[src/rtl/config_slot_loader_if.sv]
// SPI flash pins plus the outgoing configuration word stream of the slot loader.
interface config_slot_loader_if;
    logic        sclk;
    logic        cs_n;
    logic        mosi;
    logic        miso;
    logic [31:0] cfg_data;
    logic        cfg_valid;
    logic        cfg_ready;

    modport master (
        output sclk, cs_n, mosi, cfg_data, cfg_valid,
        input  miso, cfg_ready
    );

    modport slave (
        input  sclk, cs_n, mosi, cfg_data, cfg_valid,
        output miso, cfg_ready
    );
endinterface

[src/rtl/config_slot_loader.sv]
// Reads a slot bitstream from SPI flash (read cmd 0x03, header, payload words) and streams
// the payload as 32-bit configuration words with a valid/ready handshake.
module config_slot_loader #(
    parameter int unsigned CLK_DIV    = 2,
    parameter int unsigned SLOT_SHIFT = 16,
    parameter logic [15:0] MAGIC      = 16'hFAB5
) (
    input  logic                        i_clk,
    input  logic                        i_rst,
    input  logic                        i_mode,
    input  logic                        i_trigger,
    input  logic [3:0]                  i_slot,
    config_slot_loader_if.master        io_bus,
    output logic                        o_busy,
    output logic                        o_configured,
    output logic                        o_error
);
    localparam int unsigned DivW = (CLK_DIV > 1) ? $clog2(CLK_DIV) : 1;
    localparam logic [DivW-1:0] DivLast = DivW'(CLK_DIV - 1);

    typedef enum logic [2:0] {StIdle, StCmd, StHdr, StData, StPush, StDone, StErr} state_e;

    state_e            r_state, w_state;
    logic              r_trig_q;
    logic [DivW-1:0]   r_div, w_div;
    logic              r_sclk, w_sclk;
    logic [5:0]        r_bit, w_bit;
    logic [31:0]       r_tx, w_tx;
    logic [31:0]       r_rx, w_rx;
    logic [15:0]       r_cnt, w_cnt;
    logic              r_cs_n, w_cs_n;
    logic              r_mosi, w_mosi;
    logic [31:0]       r_cfg_data, w_cfg_data;
    logic              r_cfg_valid, w_cfg_valid;
    logic              r_busy, w_busy;
    logic              r_configured, w_configured;
    logic              r_error, w_error;

    logic [23:0]       w_addr;
    logic [31:0]       w_cmd;
    logic [31:0]       w_rx_shift;
    logic              w_start, w_shifting, w_half_end, w_rise, w_fall;

    assign w_addr     = {20'd0, i_slot} << SLOT_SHIFT;
    assign w_cmd      = {8'h03, w_addr};
    assign w_rx_shift = {r_rx[30:0], io_bus.miso};
    assign w_start    = i_trigger && !r_trig_q && (r_state == StIdle) && i_mode;
    assign w_shifting = (r_state == StCmd) || (r_state == StHdr) || (r_state == StData);
    assign w_half_end = (r_div == DivLast);
    assign w_rise     = w_shifting && w_half_end && !r_sclk;
    assign w_fall     = w_shifting && w_half_end && r_sclk;

    always_comb begin
        w_state      = r_state;
        w_div        = r_div;
        w_sclk       = r_sclk;
        w_bit        = r_bit;
        w_tx         = r_tx;
        w_rx         = r_rx;
        w_cnt        = r_cnt;
        w_cs_n       = r_cs_n;
        w_mosi       = r_mosi;
        w_cfg_data   = r_cfg_data;
        w_cfg_valid  = r_cfg_valid;
        w_busy       = r_busy;
        w_configured = r_configured;
        w_error      = r_error;

        // Shared SCLK generator: low half then high half, miso captured on each rise.
        if (w_shifting) begin
            w_div = w_half_end ? '0 : r_div + 1'b1;
            if (w_half_end) w_sclk = ~r_sclk;
            if (w_rise) begin
                w_rx  = w_rx_shift;
                w_bit = r_bit + 6'd1;
            end
        end

        unique case (r_state)
            StIdle: begin
                if (w_start) begin
                    w_state      = StCmd;
                    w_cs_n       = 1'b0;
                    w_busy       = 1'b1;
                    w_configured = 1'b0;
                    w_error      = 1'b0;
                    w_div        = '0;
                    w_sclk       = 1'b0;
                    w_bit        = 6'd0;
                    w_rx         = 32'd0;
                    w_mosi       = w_cmd[31];
                    w_tx         = {w_cmd[30:0], 1'b0};
                end
            end
            StCmd: begin
                if (w_fall) begin
                    if (r_bit == 6'd32) begin
                        w_state = StHdr;
                        w_mosi  = 1'b0;
                        w_bit   = 6'd0;
                    end else begin
                        w_mosi = r_tx[31];
                        w_tx   = {r_tx[30:0], 1'b0};
                    end
                end
            end
            StHdr: begin
                if (w_fall && (r_bit == 6'd32)) begin
                    w_bit = 6'd0;
                    if ((r_rx[31:16] != MAGIC) || (r_rx[15:0] == 16'd0)) begin
                        w_state = StErr;
                    end else begin
                        w_cnt   = r_rx[15:0];
                        w_state = StData;
                    end
                end
            end
            StData: begin
                // The last rise of a word goes straight to PUSH; SCLK is pulled low there.
                if (w_rise && (r_bit == 6'd31)) begin
                    w_state     = StPush;
                    w_cfg_data  = w_rx_shift;
                    w_cfg_valid = 1'b1;
                    w_div       = '0;
                    w_bit       = 6'd0;
                end
            end
            StPush: begin
                w_sclk = 1'b0;
                if (io_bus.cfg_ready) begin
                    w_cfg_valid = 1'b0;
                    w_cnt       = r_cnt - 16'd1;
                    w_state     = (r_cnt == 16'd1) ? StDone : StData;
                end
            end
            StDone: begin
                w_cs_n       = 1'b1;
                w_busy       = 1'b0;
                w_configured = 1'b1;
                w_state      = StIdle;
            end
            StErr: begin
                w_cs_n  = 1'b1;
                w_busy  = 1'b0;
                w_error = 1'b1;
                w_state = StIdle;
            end
            default: w_state = StIdle;
        endcase
    end

    always_ff @(posedge i_clk) begin
        if (i_rst) begin
            r_state      <= StIdle;
            r_trig_q     <= 1'b0;
            r_div        <= '0;
            r_sclk       <= 1'b0;
            r_bit        <= 6'd0;
            r_tx         <= 32'd0;
            r_rx         <= 32'd0;
            r_cnt        <= 16'd0;
            r_cs_n       <= 1'b1;
            r_mosi       <= 1'b0;
            r_cfg_data   <= 32'd0;
            r_cfg_valid  <= 1'b0;
            r_busy       <= 1'b0;
            r_configured <= 1'b0;
            r_error      <= 1'b0;
        end else begin
            r_state      <= w_state;
            r_trig_q     <= i_trigger;
            r_div        <= w_div;
            r_sclk       <= w_sclk;
            r_bit        <= w_bit;
            r_tx         <= w_tx;
            r_rx         <= w_rx;
            r_cnt        <= w_cnt;
            r_cs_n       <= w_cs_n;
            r_mosi       <= w_mosi;
            r_cfg_data   <= w_cfg_data;
            r_cfg_valid  <= w_cfg_valid;
            r_busy       <= w_busy;
            r_configured <= w_configured;
            r_error      <= w_error;
        end
    end

    assign io_bus.sclk      = r_sclk;
    assign io_bus.cs_n      = r_cs_n;
    assign io_bus.mosi      = r_mosi;
    assign io_bus.cfg_data  = r_cfg_data;
    assign io_bus.cfg_valid = r_cfg_valid;
    assign o_busy           = r_busy;
    assign o_configured     = r_configured;
    assign o_error          = r_error;
endmodule
[src/flat_wrapper.sv]
// flat-port wrapper written by rule: the top's interface ports become plain ports
module config_slot_loader_flat 
#(
    parameter int unsigned CLK_DIV    = 2,
    parameter int unsigned SLOT_SHIFT = 16,
    parameter logic [15:0] MAGIC      = 16'hFAB5
)
  (i_clk, i_rst, i_mode, i_trigger, i_slot, o_busy, o_configured, o_error, io_bus_sclk, io_bus_cs_n, io_bus_mosi, io_bus_cfg_data, io_bus_cfg_valid, io_bus_miso, io_bus_cfg_ready);
  config_slot_loader_if io_bus_i ();
  input  logic i_clk;
  input  logic i_rst;
  input  logic i_mode;
  input  logic i_trigger;
  input  logic [3:0] i_slot;
  output logic o_busy;
  output logic o_configured;
  output logic o_error;
  output wire logic [$bits(io_bus_i.sclk)-1:0] io_bus_sclk;
  output wire logic [$bits(io_bus_i.cs_n)-1:0] io_bus_cs_n;
  output wire logic [$bits(io_bus_i.mosi)-1:0] io_bus_mosi;
  output wire logic [$bits(io_bus_i.cfg_data)-1:0] io_bus_cfg_data;
  output wire logic [$bits(io_bus_i.cfg_valid)-1:0] io_bus_cfg_valid;
  input wire logic [$bits(io_bus_i.miso)-1:0] io_bus_miso;
  input wire logic [$bits(io_bus_i.cfg_ready)-1:0] io_bus_cfg_ready;
  assign io_bus_sclk = io_bus_i.sclk;
  assign io_bus_cs_n = io_bus_i.cs_n;
  assign io_bus_mosi = io_bus_i.mosi;
  assign io_bus_cfg_data = io_bus_i.cfg_data;
  assign io_bus_cfg_valid = io_bus_i.cfg_valid;
  assign io_bus_i.miso = io_bus_miso;
  assign io_bus_i.cfg_ready = io_bus_cfg_ready;
  config_slot_loader #(.CLK_DIV(CLK_DIV), .SLOT_SHIFT(SLOT_SHIFT), .MAGIC(MAGIC)) u_core (.i_clk(i_clk), .i_rst(i_rst), .i_mode(i_mode), .i_trigger(i_trigger), .i_slot(i_slot), .io_bus(io_bus_i), .o_busy(o_busy), .o_configured(o_configured), .o_error(o_error));
endmodule
[config.mk]
export PLATFORM = ihp-sg13g2
export DESIGN_NAME = config_slot_loader_flat
export DESIGN_NICKNAME = d
export VERILOG_FILES = /design/src/rtl/config_slot_loader_if.sv /design/src/rtl/config_slot_loader.sv /design/src/flat_wrapper.sv
export SDC_FILE = /design/constraint.sdc
export NUM_CORES = 1
export LEC_CHECK = 0
export CORE_UTILIZATION = 40
export CTS_CLUSTER_DIAMETER = 30
export DETAILED_ROUTE_END_ITERATION = 8
export DONT_BUFFER_PORTS = 1
export HOLD_SLACK_MARGIN = 0.12
export PLACE_DENSITY_LB_ADDON = 0.05
export SLEW_MARGIN = 10
export SYNTH_ARGS = -nofsm -noshare
export SYNTH_HDL_FRONTEND = slang
export SYNTH_SLANG_ARGS = --single-unit
[constraint.sdc]
create_clock -name i_clk -period 2.95 [get_ports i_clk]
set_clock_uncertainty 0.1 [all_clocks]
set_input_delay 0.4425 -clock i_clk [delete_from_list [all_inputs] [get_ports i_clk]]
set_output_delay 0.4425 -clock i_clk [all_outputs]
set_load 0.05 [all_outputs]
==> results.py, run 1 <==
metrics = {
    "grt": {
        "globalRouteOverflowTotal": 0,
        "antenna_found_initial": 0,
        "globalRouteTotalUtil": 0.0687,
        "first_global_vias": 4718,
        "global_route_wire_length_before_repair_um": 30500,
        "maximum_number_of_pins_on_one_net_before_global_route_repair": 67,
    },
    "synth": {
        "syn-instance-count": 641,
        "yosys.cell_types.count": 34,
        "seq_area_frac_synth": 0.538,
        "synth.cell_area_um2": 10300,
        "ffs_latches_synth": 113,
        "post_synth.cell_area_avg_um2": 16.1,
        "yosys_warnings": 1,
    },
    "timing": {
        "timing.slew.headroom": 0.835,
        "fmax_mhz": 487,
        "fanout_violations": 1,
        "timing_worst_slew_pin_value_ns": 0.413,
        "setup_viol_count_final": 0,
        "period_share": 0.696,
        "report.final.slew_viol_count": 0,
        "final.setup.worst_slack_ns": 0.898,
        "report.final.hold_viol_count": 0,
        "period_needed_ns": 2.05,
        "rsz0062_at_grt": "false",
        "final_sum_of_negative_setup_slack_ns": 0,
    },
    "status": {
        "status": "complete, but fails checks",
        "violations": "fanout limit",
    },
    "cts": {
        "cts.repair.resized": 0,
        "clock-root-buffer": "buf_8",
        "cts.sinks": 113,
        "cts_tree": "done",
        "clk_pin_slew_worst_setup_hold_paths_ns": 0.02,
        "post-cts-setup-buffers": 0,
        "clockBufferDepth": 3,
        "holdBufCountCts": 8,
        "cts_buffers": 49,
        "cts-htree-levels": 5,
        "clock_latency_ns": 0.37,
    },
    "worst_hold_path": {
        "hold_path.class": "input port to flip-flop",
    },
    "worst_setup_path": {
        "timing.critical_path.from_type": "flip-flop",
        "worst_ep_required_time_ns": 3.09,
        "crit_fanout": 7,
        "timing.critical_path.to_type": "flip-flop",
        "worstPathArrival_ns": 2.19,
        "path_class": "flip-flop to flip-flop",
    },
    "placement": {
        "placed_cell_area_um2": 10900,
        "routabilityCongestion": 0.477,
        "dp_worst_setup_slack_ns": 0.902,
        "post-dp-hpwl_um": 13300,
        "placed_cells_incl_taps": 742,
        "place.port_buffers": 0,
    },
    "floorplanning": {
        "die_w_um": 195,
        "tapcell.inserted": 0,
        "die_height_um": 195,
        "ios": 49,
        "rows": 42,
        "starting_density_of_the_core": 0.406,
        "die_area_um2": 38200,
        "core_footprint_um2": 25400,
    },
    "layout": {
        "area_growth_pct": 23.3,
        "drive_above_1_share": 0.0690,
        "final.fill_count": 1483,
        "final_net_count": 823,
        "post_layout_nonfiller_instances": 826,
        "design_area_um2": 12700,
        "antenna-diode-count": 0,
    },
    "detailed_routing": {
        "route.detailed.drc": 0,
        "antenna_violating_nets_post_route": 0,
        "firstDrtPassIters": 4,
        "postRouteWirelength_um": 19400,
        "vias": 4633,
        "detail_route.wl_per_cell_um": 23.5,
        "post_drt_via_cell_ratio": 5.61,
        "drt_iter0_drc": 219,
    },
    "power": {
        "static-leakage-power_nw": 856,
        "power_density_nw_per_um2": 350,
        "ir_drop_mv": 7.06,
    },
    "job": {
        "maxCapViolations": 0,
    },
}
## through the flow
step,power (W),hold slack [ns],utilization
5_1_grt,0.00457,0.133,0.500
2_1_floorplan,0.00218,0.172,-
4_1_cts,0.00446,0.123,0.497
3_5_place_dp,0.00218,0.185,0.429
3_3_place_gp,0.00218,0.183,0.429
6_report,0.00444,0.135,0.500
## layout make-up
cell class                 instances  area [um^2]  share of cell area
inverter                          14         76.2             0.00600
multi-input combinational        466         4200               0.331
sequential                       113         5540               0.436
tie                              113          820              0.0646
timing repair buffer              56          481              0.0379
clock inverter                    15         81.6             0.00643
clock buffer                      49         1500               0.118
## cell families after synthesis
group	share of synthesized area
AO/OA/AOI/OAI	0.133
multiplexers	0.0106
buffers and inverters	0.0543
flip-flops	0.538
AND/OR/NAND/NOR	0.255
other	0.000705
XOR/XNOR	0.00846
## metal layers
layer / track usage / wire, um / vias to the layer above
Metal2: 0.163 / 9980 / 2116
Metal4: 0.000232 / 74 / 0
Metal1: - / - / 2495
Metal3: 0.116 / 9330 / 22
Metal5: 0 / 0 / -
## critical path, cell delays in order, from the launching register on
cell      delay (ns)
dfrbpq_1        0.34
nand2b_1        0.15
nor4_2          0.23
nand3_1         0.20
nor3_2          0.24
buf_1           0.19
buf_1           0.16
buf_1           0.15
nand2b_1        0.09
a21oi_1         0.06
## placed cells by master, fill, tap and decap left out, drive strengths merged, types with 3 or more instances in the layout
cell type    netlist  final
nand2            133    133
dfrbpq           113    113
tiehi              1    113
a21oi            102    102
buf               47     97
nand2b            44     44
nor2              39     39
inv               14     29
o21ai             28     28
nor3              24     24
nor4              16     16
nand3             14     14
or2               10     10
dlygate4sd3        0      8
nor2b              8      8
a21o               7      7
mux2               6      6
and2               5      5
nand4              5      5
a221oi             5      5
xnor2              4      4
nand3b             3      3
or4                3      3
and3               3      3
a22oi              3      3
## state kept, by name, indices dropped and copies added (netlist names)
register and cells:
u_core.io_bus.cfg_data 32, u_core.r_rx 32, u_core.r_cnt 16, u_core.r_tx 15
u_core.r_bit 6, u_core.r_state 3, u_core.io_bus.cfg_valid 1, u_core.io_bus.cs_n 1
u_core.io_bus.mosi 1, u_core.io_bus.sclk 1, u_core.o_busy 1, u_core.o_configured 1
u_core.o_error 1, u_core.r_div 1, u_core.r_trig_q 1
## cells in the mapped netlist
cell | n | area, um^2
nand2_1 | 133 | 965
dfrbpq_1 | 113 | 5540
a21oi_1 | 102 | 925
nand2b_1 | 43 | 390
nor2_1 | 38 | 276
buf_1 | 29 | 210
o21ai_1 | 28 | 254
nor3_1 | 23 | 209
inv_1 | 14 | 76.2
nand3_1 | 14 | 127
nor4_1 | 13 | 142
or2_1 | 10 | 90.7
buf_2 | 8 | 72.6
a21o_1 | 7 | 88.9
nor2b_1 | 7 | 63.5
buf_8 | 6 | 142
mux2_1 | 6 | 109
a221oi_1 | 5 | 72.6
and2_1 | 5 | 45.4
nand4_1 | 5 | 54.4
buf_4 | 4 | 58.1
xnor2_1 | 4 | 58.1
a22oi_1 | 3 | 32.5
and3_1 | 3 | 38.1
nand3b_1 | 3 | 38.1
nor4_2 | 3 | 65.3
or4_1 | 3 | 43.5
or3_1 | 2 | 25.4
xor2_1 | 2 | 29.0
nand2b_2 | 1 | 14.5
nor2_2 | 1 | 10.9
nor2b_2 | 1 | 12.7
nor3_2 | 1 | 16.3
tiehi | 1 | 7.26
## worst paths after layout
kind / startpoint / to / slack, ns / cells after the start
hold reg to reg: u_core.r_tx[17] / u_core.r_tx[17] / 0.19 / 2
hold / removal: i_rst / u_core.r_state[2] / 0.13 / 3
setup / recovery: u_core.io_bus.sclk / u_core.io_bus.cfg_data[0] / 0.90 / 9
setup reg to reg: u_core.io_bus.sclk / u_core.io_bus.cfg_data[0] / 0.90 / 9
## report_power, final
part | internal, W | switching [W]
Combinational | 0.0000249 | 0.0000600
Sequential | 0.00209 | 0.0000106
Clock | 0.00162 | 0.000632
Power figures use the tool's default switching activity.
==> run 2: changes to the inputs <==
--- a/config.mk
+++ b/config.mk
@@ -5,6 +5,7 @@
 export SDC_FILE = /design/constraint.sdc
 export NUM_CORES = 1
 export LEC_CHECK = 0
+export ABC_AREA = 1
 export CORE_UTILIZATION = 40
 export CTS_CLUSTER_DIAMETER = 30
 export DETAILED_ROUTE_END_ITERATION = 8
==> constraint.sdc (replaced) <==
create_clock -name i_clk -period 2 [get_ports i_clk]
set_clock_uncertainty 0.1 [all_clocks]
set_input_delay 0.3 -clock i_clk [delete_from_list [all_inputs] [get_ports i_clk]]
set_output_delay 0.3 -clock i_clk [all_outputs]
set_load 0.05 [all_outputs]
==> results.py, run 2 <==
metrics = {
    "synth": {
        "synth-main-ff-cell": "dfrbpq_1",
        "synthMuxAreaShare": 0,
        "yosys.cell_types.count": 29,
        "yosysTopAreaCell": "dfrbpq_1",
        "post_synth_main_area_contributors": "dfrbpq_1 53%, nor2_1 7.3%, a21oi_1 7.1%",
        "synth.cell_area_um2": 10400,
        "post_synth.cell_area_avg_um2": 16.2,
        "synth_xor_xnor_area_share": 0.00974,
        "seq_area_frac_synth": 0.531,
        "yosys_warnings": 1,
        "largest_family_of_logic_cells_by_synthesized_area": "simple AND/OR/NAND/NOR gates",
        "synth.top_cells.by_count": "113 x dfrbpq_1, 105 x nor2_1, 82 x a21oi_1",
        "most_common_cell_in_the_synthesized_netlist": "dfrbpq_1",
        "syn-instance-count": 644,
        "synth.top_cell.area_share": 0.531,
        "yosys.area_share.simple": 0.254,
        "synth-compound-area-share": 0.120,
        "ffs_latches_synth": 113,
    },
    "grt": {
        "use_metal3": 0.118,
        "grt-busiest-layer": "Metal2",
        "antenna_found_initial": 0,
        "globalRouteTotalUtil": 0.0649,
        "metal4_usage": 0,
        "gr-usage-metal2": 0.144,
        "global_route_wire_length_before_repair_um": 29200,
        "maximum_number_of_pins_on_one_net_before_global_route_repair": 63,
        "globalRouteOverflowTotal": 0,
        "first_global_vias": 4832,
    },
    "worst_setup_path": {
        "timing.critical_path.from_type": "flip-flop",
        "worstPathArrival_ns": 1.88,
        "timing.critical_path.to_type": "flip-flop",
        "reg2reg_slack_ns": 0.25,
        "path_common_cell": "nor3_2",
        "crit_fanout": 7,
        "critical-path-max-stage-delay_ns": 0.22,
        "cpLargestDelayFamily": "simple AND/OR/NAND/NOR gates",
        "path_class": "flip-flop to flip-flop",
        "slowest_stage": "dfrbpq_1",
        "worst_r2r_path_depth": 11,
        "worst_r2r_end": "u_core.io_bus.cfg_data[1]",
        "r2r-start": "u_core.r_state[0]",
        "worst_ep_required_time_ns": 2.13,
        "crit_path_cells": "nor2_2, nor3_2, nand4_1, nor3_2, nand3_1, nor2_2, buf_8, buf_2, buf_1, nor2_1, nor3_2",
        "path_buf_inv": 3,
    },
    "worst_hold_path": {
        "hold_end": "u_core.r_tx[17]",
        "hold_path.class": "input port to flip-flop",
        "min-delay-start": "i_mode",
        "worstHoldPathCells": 6,
    },
    "layout": {
        "antenna-diode-count": 0,
        "area_occupied_by_multi_input_gates_um2": 4000,
        "final_net_count": 845,
        "sequential_cell_area_um2": 5540,
        "area_growth_pct": 23.6,
        "post_layout_nonfiller_instances": 848,
        "drive_above_1_share": 0.147,
        "most-common-layout-cells": "113 x dfrbpq_1, 113 x tiehi, 105 x nor2_1, 82 x a21oi_1, 75 x inv_1",
        "final.fill_count": 1531,
    },
    "floorplanning": {
        "die_height_um": 196,
        "die_area_um2": 38600,
        "rows": 42,
        "die_w_um": 196,
        "ios": 49,
        "tapcell.inserted": 0,
        "starting_density_of_the_core": 0.409,
        "core_footprint_um2": 25500,
    },
    "timing": {
        "report.final.slew_viol_count": 0,
        "timing_worst_slew_pin_value_ns": 0.378,
        "setup_viol_count_final": 0,
        "fanout_violations": 1,
        "timing.slew.headroom": 0.849,
        "period_share": 0.874,
        "final_sum_of_negative_setup_slack_ns": 0,
        "rsz0062_at_grt": "false",
        "fmax_mhz": 572,
        "period_needed_ns": 1.75,
        "final.setup.worst_slack_ns": 0.253,
        "report.final.hold_viol_count": 0,
    },
    "job": {
        "maxCapViolations": 0,
    },
    "detailed_routing": {
        "drt_iter0_drc": 151,
        "route.detailed.drc": 0,
        "postRouteWirelength_um": 18600,
        "post_drt_via_cell_ratio": 5.36,
        "detail_route.wl_per_cell_um": 22.0,
        "vias": 4544,
        "antenna_violating_nets_post_route": 0,
        "firstDrtPassIters": 4,
    },
    "status": {
        "status": "complete, but fails checks",
        "violations": "fanout limit",
    },
    "placement": {
        "place.port_buffers": 0,
        "routabilityCongestion": 0.480,
        "placed_cells_incl_taps": 764,
        "dp_worst_setup_slack_ns": 0.146,
        "post-dp-hpwl_um": 13000,
    },
    "cts": {
        "clock-root-buffer": "buf_8",
        "cts_tree": "done",
        "cts_buffers": 49,
        "clk_pin_slew_worst_setup_hold_paths_ns": 0.03,
        "cts.sinks": 113,
        "cts-htree-levels": 5,
        "clockBufferDepth": 3,
        "clock_latency_ns": 0.37,
    },
    "power": {
        "p_int_w": 0.00625,
        "power_frac_clock": 0.409,
        "share_comb_of_total_power": 0.141,
        "design_power_total_w": 0.00813,
        "power.sequential.fraction": 0.450,
        "power_switching_share": 0.231,
        "static-leakage-power_nw": 851,
        "power_density_nw_per_um2": 630,
        "ir_drop_mv": 8.06,
        "switching_power_w": 0.00187,
    },
}
[run 2: cell types whose count changed after synthesis, moves of 8 or more]
| cell | change |
|---|---|
| a21oi_1 | -20 |
| inv_1 | +46 |
| nand2_1 | -90 |
| nand2b_1 | -37 |
| nor2_1 | +67 |
| nor2_2 | +33 |
| nor3_1 | +8 |
| nor3_2 | +31 |
| nor4_1 | -9 |
| o21ai_1 | +24 |
| or2_1 | -10 |
[run 2: worst max-delay path by stage]
stage	start	end	slack, ns	depth (start not counted)
global placement	u_core.r_state[1]	u_core.io_bus.cfg_data[31]	0.24	10
global route	u_core.r_state[0]	u_core.io_bus.cfg_data[1]	0.06	11
CTS	i_rst	u_core.r_tx[31]	0.03	2
finish	u_core.r_state[0]	u_core.io_bus.cfg_data[1]	0.25	11
floorplan	u_core.r_state[1]	u_core.io_bus.cfg_data[18]	0.57	11
detailed placement	u_core.r_state[0]	u_core.io_bus.cfg_data[1]	0.15	10
[run 2: layout make-up]
class                           instances  area share
Sequential cell                       113       0.429
Multi-Input combinational cell        431       0.311
Timing Repair Buffer                   63      0.0446
Clock buffer                           49       0.117
Inverter                               64      0.0287
Clock inverter                         15     0.00633
Tie cell                              113      0.0636
[run 2: cell families (layout without fill, tap and decap cells)]
logic type | after synthesis | after routing
AO/OA/AOI/OAI | 137 | 137
XOR/XNOR | 7 | 7
buffers and inverters | 99 | 191
flip-flops | 113 | 113
other | 1 | 113
AND/OR/NAND/NOR | 287 | 287
[run 2: tightest hold or removal path, stage by stage]
cell and delay (ns):
inv_1 0.02, nor3_1 0.04, inv_1 0.03, nor2_1 0.06, nand3_1 0.04, a21oi_1 0.06
[run 2: power groups by stage]
stage | registers (W) | logic (W) | clock network (W)
global route | 0.00369 | 0.00130 | 0.00349
floorplan | 0.00364 | 0.000866 | 0
CTS | 0.00366 | 0.00114 | 0.00336
detailed placement | 0.00369 | 0.00110 | 0
finish | 0.00366 | 0.00114 | 0.00332
global placement | 0.00368 | 0.00109 | 0
[run 2: what timing repair did]
item	CTS	global route
gates resized for setup	0	0
endpoints found under the setup margin	0	14
endpoints found under the hold margin	66	0
hold buffers	9	0
setup buffers	0	1
[run 2: stage by stage]
step / hold slack, ns / instance area [um^2] / utilization
2_1_floorplan: 0.165 / 11200 / -
3_3_place_gp: 0.184 / 11100 / 0.433
3_5_place_dp: 0.189 / 11100 / 0.433
4_1_cts: 0.128 / 12800 / 0.501
5_1_grt: 0.155 / 12900 / 0.505
6_report: 0.137 / 12900 / 0.505
[run 2: per-layer routing]
layer   part of all wire  wire (um)
Metal2              0.49       9080
Metal3              0.50       9400
Metal4            0.0083        155
Metal5                 0          0
==> run 3: changes to the inputs <==
--- a/config.mk
+++ b/config.mk
@@ -6,6 +6,9 @@
 export NUM_CORES = 1
 export LEC_CHECK = 0
 export ABC_AREA = 1
+export CELL_PAD_IN_SITES_DETAIL_PLACEMENT = 1
+export CELL_PAD_IN_SITES_GLOBAL_PLACEMENT = 2
+export CORE_ASPECT_RATIO = 0.7
 export CORE_UTILIZATION = 40
 export CTS_CLUSTER_DIAMETER = 30
 export DETAILED_ROUTE_END_ITERATION = 8
==> results.py, run 3 (synthesis gave the netlist of run 2 again) <==
metrics = {
    "detailed_routing": {
        "route.detailed.drc": 0,
        "dr_wl_metal4_um": 124,
        "detailroute.wirelength.metal3_um": 8370,
        "wl_metal2_um": 12200,
        "firstDrtPassIters": 4,
        "antenna_violating_nets_post_route": 0,
        "post_drt_via_cell_ratio": 5.41,
        "vias": 4610,
        "postRouteWirelength_um": 20700,
        "detail_route.wl_per_cell_um": 24.3,
        "drt_iter0_drc": 175,
    },
    "worst_setup_path": {
        "cpLargestDelayFamily": "simple AND/OR/NAND/NOR gates",
        "path_class": "flip-flop to flip-flop",
        "critical-path-max-stage-delay_ns": 0.23,
        "crit_fanout": 8,
        "slowest_stage": "dfrbpq_1",
        "crit_path_cells": "nor2_2, nor3_2, nand4_1, nor3_2, nand3_1, nor2_2, buf_8, buf_2, buf_2, nor2_1, nor3_2",
        "timing.critical_path.from_type": "flip-flop",
        "path_buf_inv": 3,
        "worst_ep_required_time_ns": 2.13,
        "reg2reg_slack_ns": 0.17,
        "path_common_cell": "nor3_2",
        "worstPathArrival_ns": 1.96,
        "r2r-start": "u_core.r_state[0]",
        "timing.critical_path.to_type": "flip-flop",
        "worst_r2r_path_depth": 11,
        "path_depth": 11,
        "worst_r2r_end": "u_core.io_bus.cfg_data[10]",
    },
    "floorplanning": {
        "core_footprint_um2": 25500,
        "ios": 49,
        "tapcell.inserted": 0,
        "die_w_um": 228,
        "die_area_um2": 38800,
        "starting_density_of_the_core": 0.410,
        "rows": 35,
        "die_height_um": 170,
    },
    "grt": {
        "global_route_wire_length_before_repair_um": 32600,
        "maximum_number_of_pins_on_one_net_before_global_route_repair": 63,
        "globalRouteOverflowTotal": 0,
        "antenna_found_initial": 0,
        "first_global_vias": 4908,
        "globalRouteTotalUtil": 0.0724,
    },
    "layout": {
        "final.fill_count": 1723,
        "sequential_cell_area_um2": 5540,
        "final_net_count": 849,
        "area_growth_pct": 23.7,
        "antenna-diode-count": 0,
        "area_occupied_by_multi_input_gates_um2": 4000,
        "most-common-layout-cells": "113 x dfrbpq_1, 113 x tiehi, 105 x nor2_1, 82 x a21oi_1, 75 x inv_1",
        "drive_above_1_share": 0.147,
    },
    "cts": {
        "cts-htree-levels": 5,
        "cts.repair.resized": 0,
        "cts.sinks": 113,
        "cts_tree": "done",
        "clockBufferDepth": 3,
        "clock_latency_ns": 0.36,
        "clock-root-buffer": "buf_8",
        "cts_buffers": 49,
        "clk_pin_slew_worst_setup_hold_paths_ns": 0.02,
    },
    "timing": {
        "final_sum_of_negative_setup_slack_ns": 0,
        "report.final.slew_viol_count": 0,
        "fanout_violations": 1,
        "period_needed_ns": 1.83,
        "timing_worst_slew_pin_value_ns": 0.266,
        "period_share": 0.914,
        "setup_viol_count_final": 0,
        "timing.slew.headroom": 0.894,
        "report.final.hold_viol_count": 0,
        "fmax_mhz": 547,
    },
    "placement": {
        "place.port_buffers": 0,
        "routabilityCongestion": 0.454,
        "post-dp-hpwl_um": 14600,
    },
    "power": {
        "power_density_nw_per_um2": 633,
        "switching_power_w": 0.00192,
        "share_comb_of_total_power": 0.144,
        "power.sequential.fraction": 0.449,
        "power_switching_share": 0.235,
        "ir_drop_mv": 7.19,
        "power_frac_clock": 0.408,
        "static-leakage-power_nw": 784,
        "p_int_w": 0.00625,
        "design_power_total_w": 0.00817,
    },
    "job": {
        "maxCapViolations": 0,
    },
    "worst_hold_path": {
        "min-delay-start": "i_mode",
        "hold_end": "u_core.r_tx[17]",
        "worstHoldPathCells": 6,
        "hold_path.class": "input port to flip-flop",
    },
    "status": {
        "violations": "fanout limit",
        "status": "complete, but fails checks",
    },
}
[run 3: tightest hold or removal path, stage by stage]
cell and delay (ns):
inv_1 0.02, nor3_1 0.05, inv_1 0.04, nor2_1 0.06, nand3_1 0.04, a21oi_1 0.05
[run 3: worst max-delay path by stage]
stage	end	slack [ns]	start
global route	u_core.io_bus.cfg_data[10]	-0.006	u_core.r_state[1]
CTS	u_core.io_bus.cfg_data[10]	0.009	i_rst
finish	u_core.io_bus.cfg_data[10]	0.17	u_core.r_state[0]
detailed placement	u_core.io_bus.cfg_data[10]	0.15	u_core.r_state[0]
floorplan	u_core.io_bus.cfg_data[18]	0.57	u_core.r_state[1]
global placement	u_core.io_bus.cfg_data[8]	0.29	u_core.r_state[0]
[run 3: through the flow]
step | util | cells | setup WS, ns | hold WS (ns) | instance area (um^2)
3_5_place_dp | 0.435 | 765 | 0.148 | 0.199 | 11100
4_1_cts | 0.503 | 838 | 0.00921 | 0.131 | 12800
2_1_floorplan | - | 756 | 0.573 | 0.165 | 11200
5_1_grt | 0.507 | 852 | -0.00554 | 0.157 | 12900
3_3_place_gp | 0.434 | 764 | 0.291 | 0.191 | 11100
6_report | 0.507 | 852 | 0.172 | 0.140 | 12900
[run 3: final cells by class]
type	instances	area share
multi-input combinational	431	0.310
clock buffer	49	0.117
timing repair buffer	67	0.0457
inverter	64	0.0287
sequential	113	0.429
clock inverter	15	0.00633
tie	113	0.0635
[run 3: layer usage]
metal / vias to the layer above / track usage / share of wire
Metal2: 2072 / 0.194 / 0.59
Metal3: 28 / 0.106 / 0.40
Metal1: 2510 / - / -
Metal4: 0 / 0 / 0.0060
Metal5: - / 0 / 0
[run 3: what timing repair did]
item	4_1_cts	5_1_grt
setup endpoints to repair	0	16
endpoints found under the hold margin	66	0
hold buffers	9	0
setup buffers	0	4
[run 3: power groups by stage]
stage / logic, W / registers (W) / clock network [W]
3_5_place_dp: 0.00114 / 0.00369 / 0
4_1_cts: 0.00117 / 0.00367 / 0.00336
5_1_grt: 0.00135 / 0.00369 / 0.00350
6_report: 0.00117 / 0.00366 / 0.00333
2_1_floorplan: 0.000866 / 0.00364 / 0
3_3_place_gp: 0.00111 / 0.00368 / 0
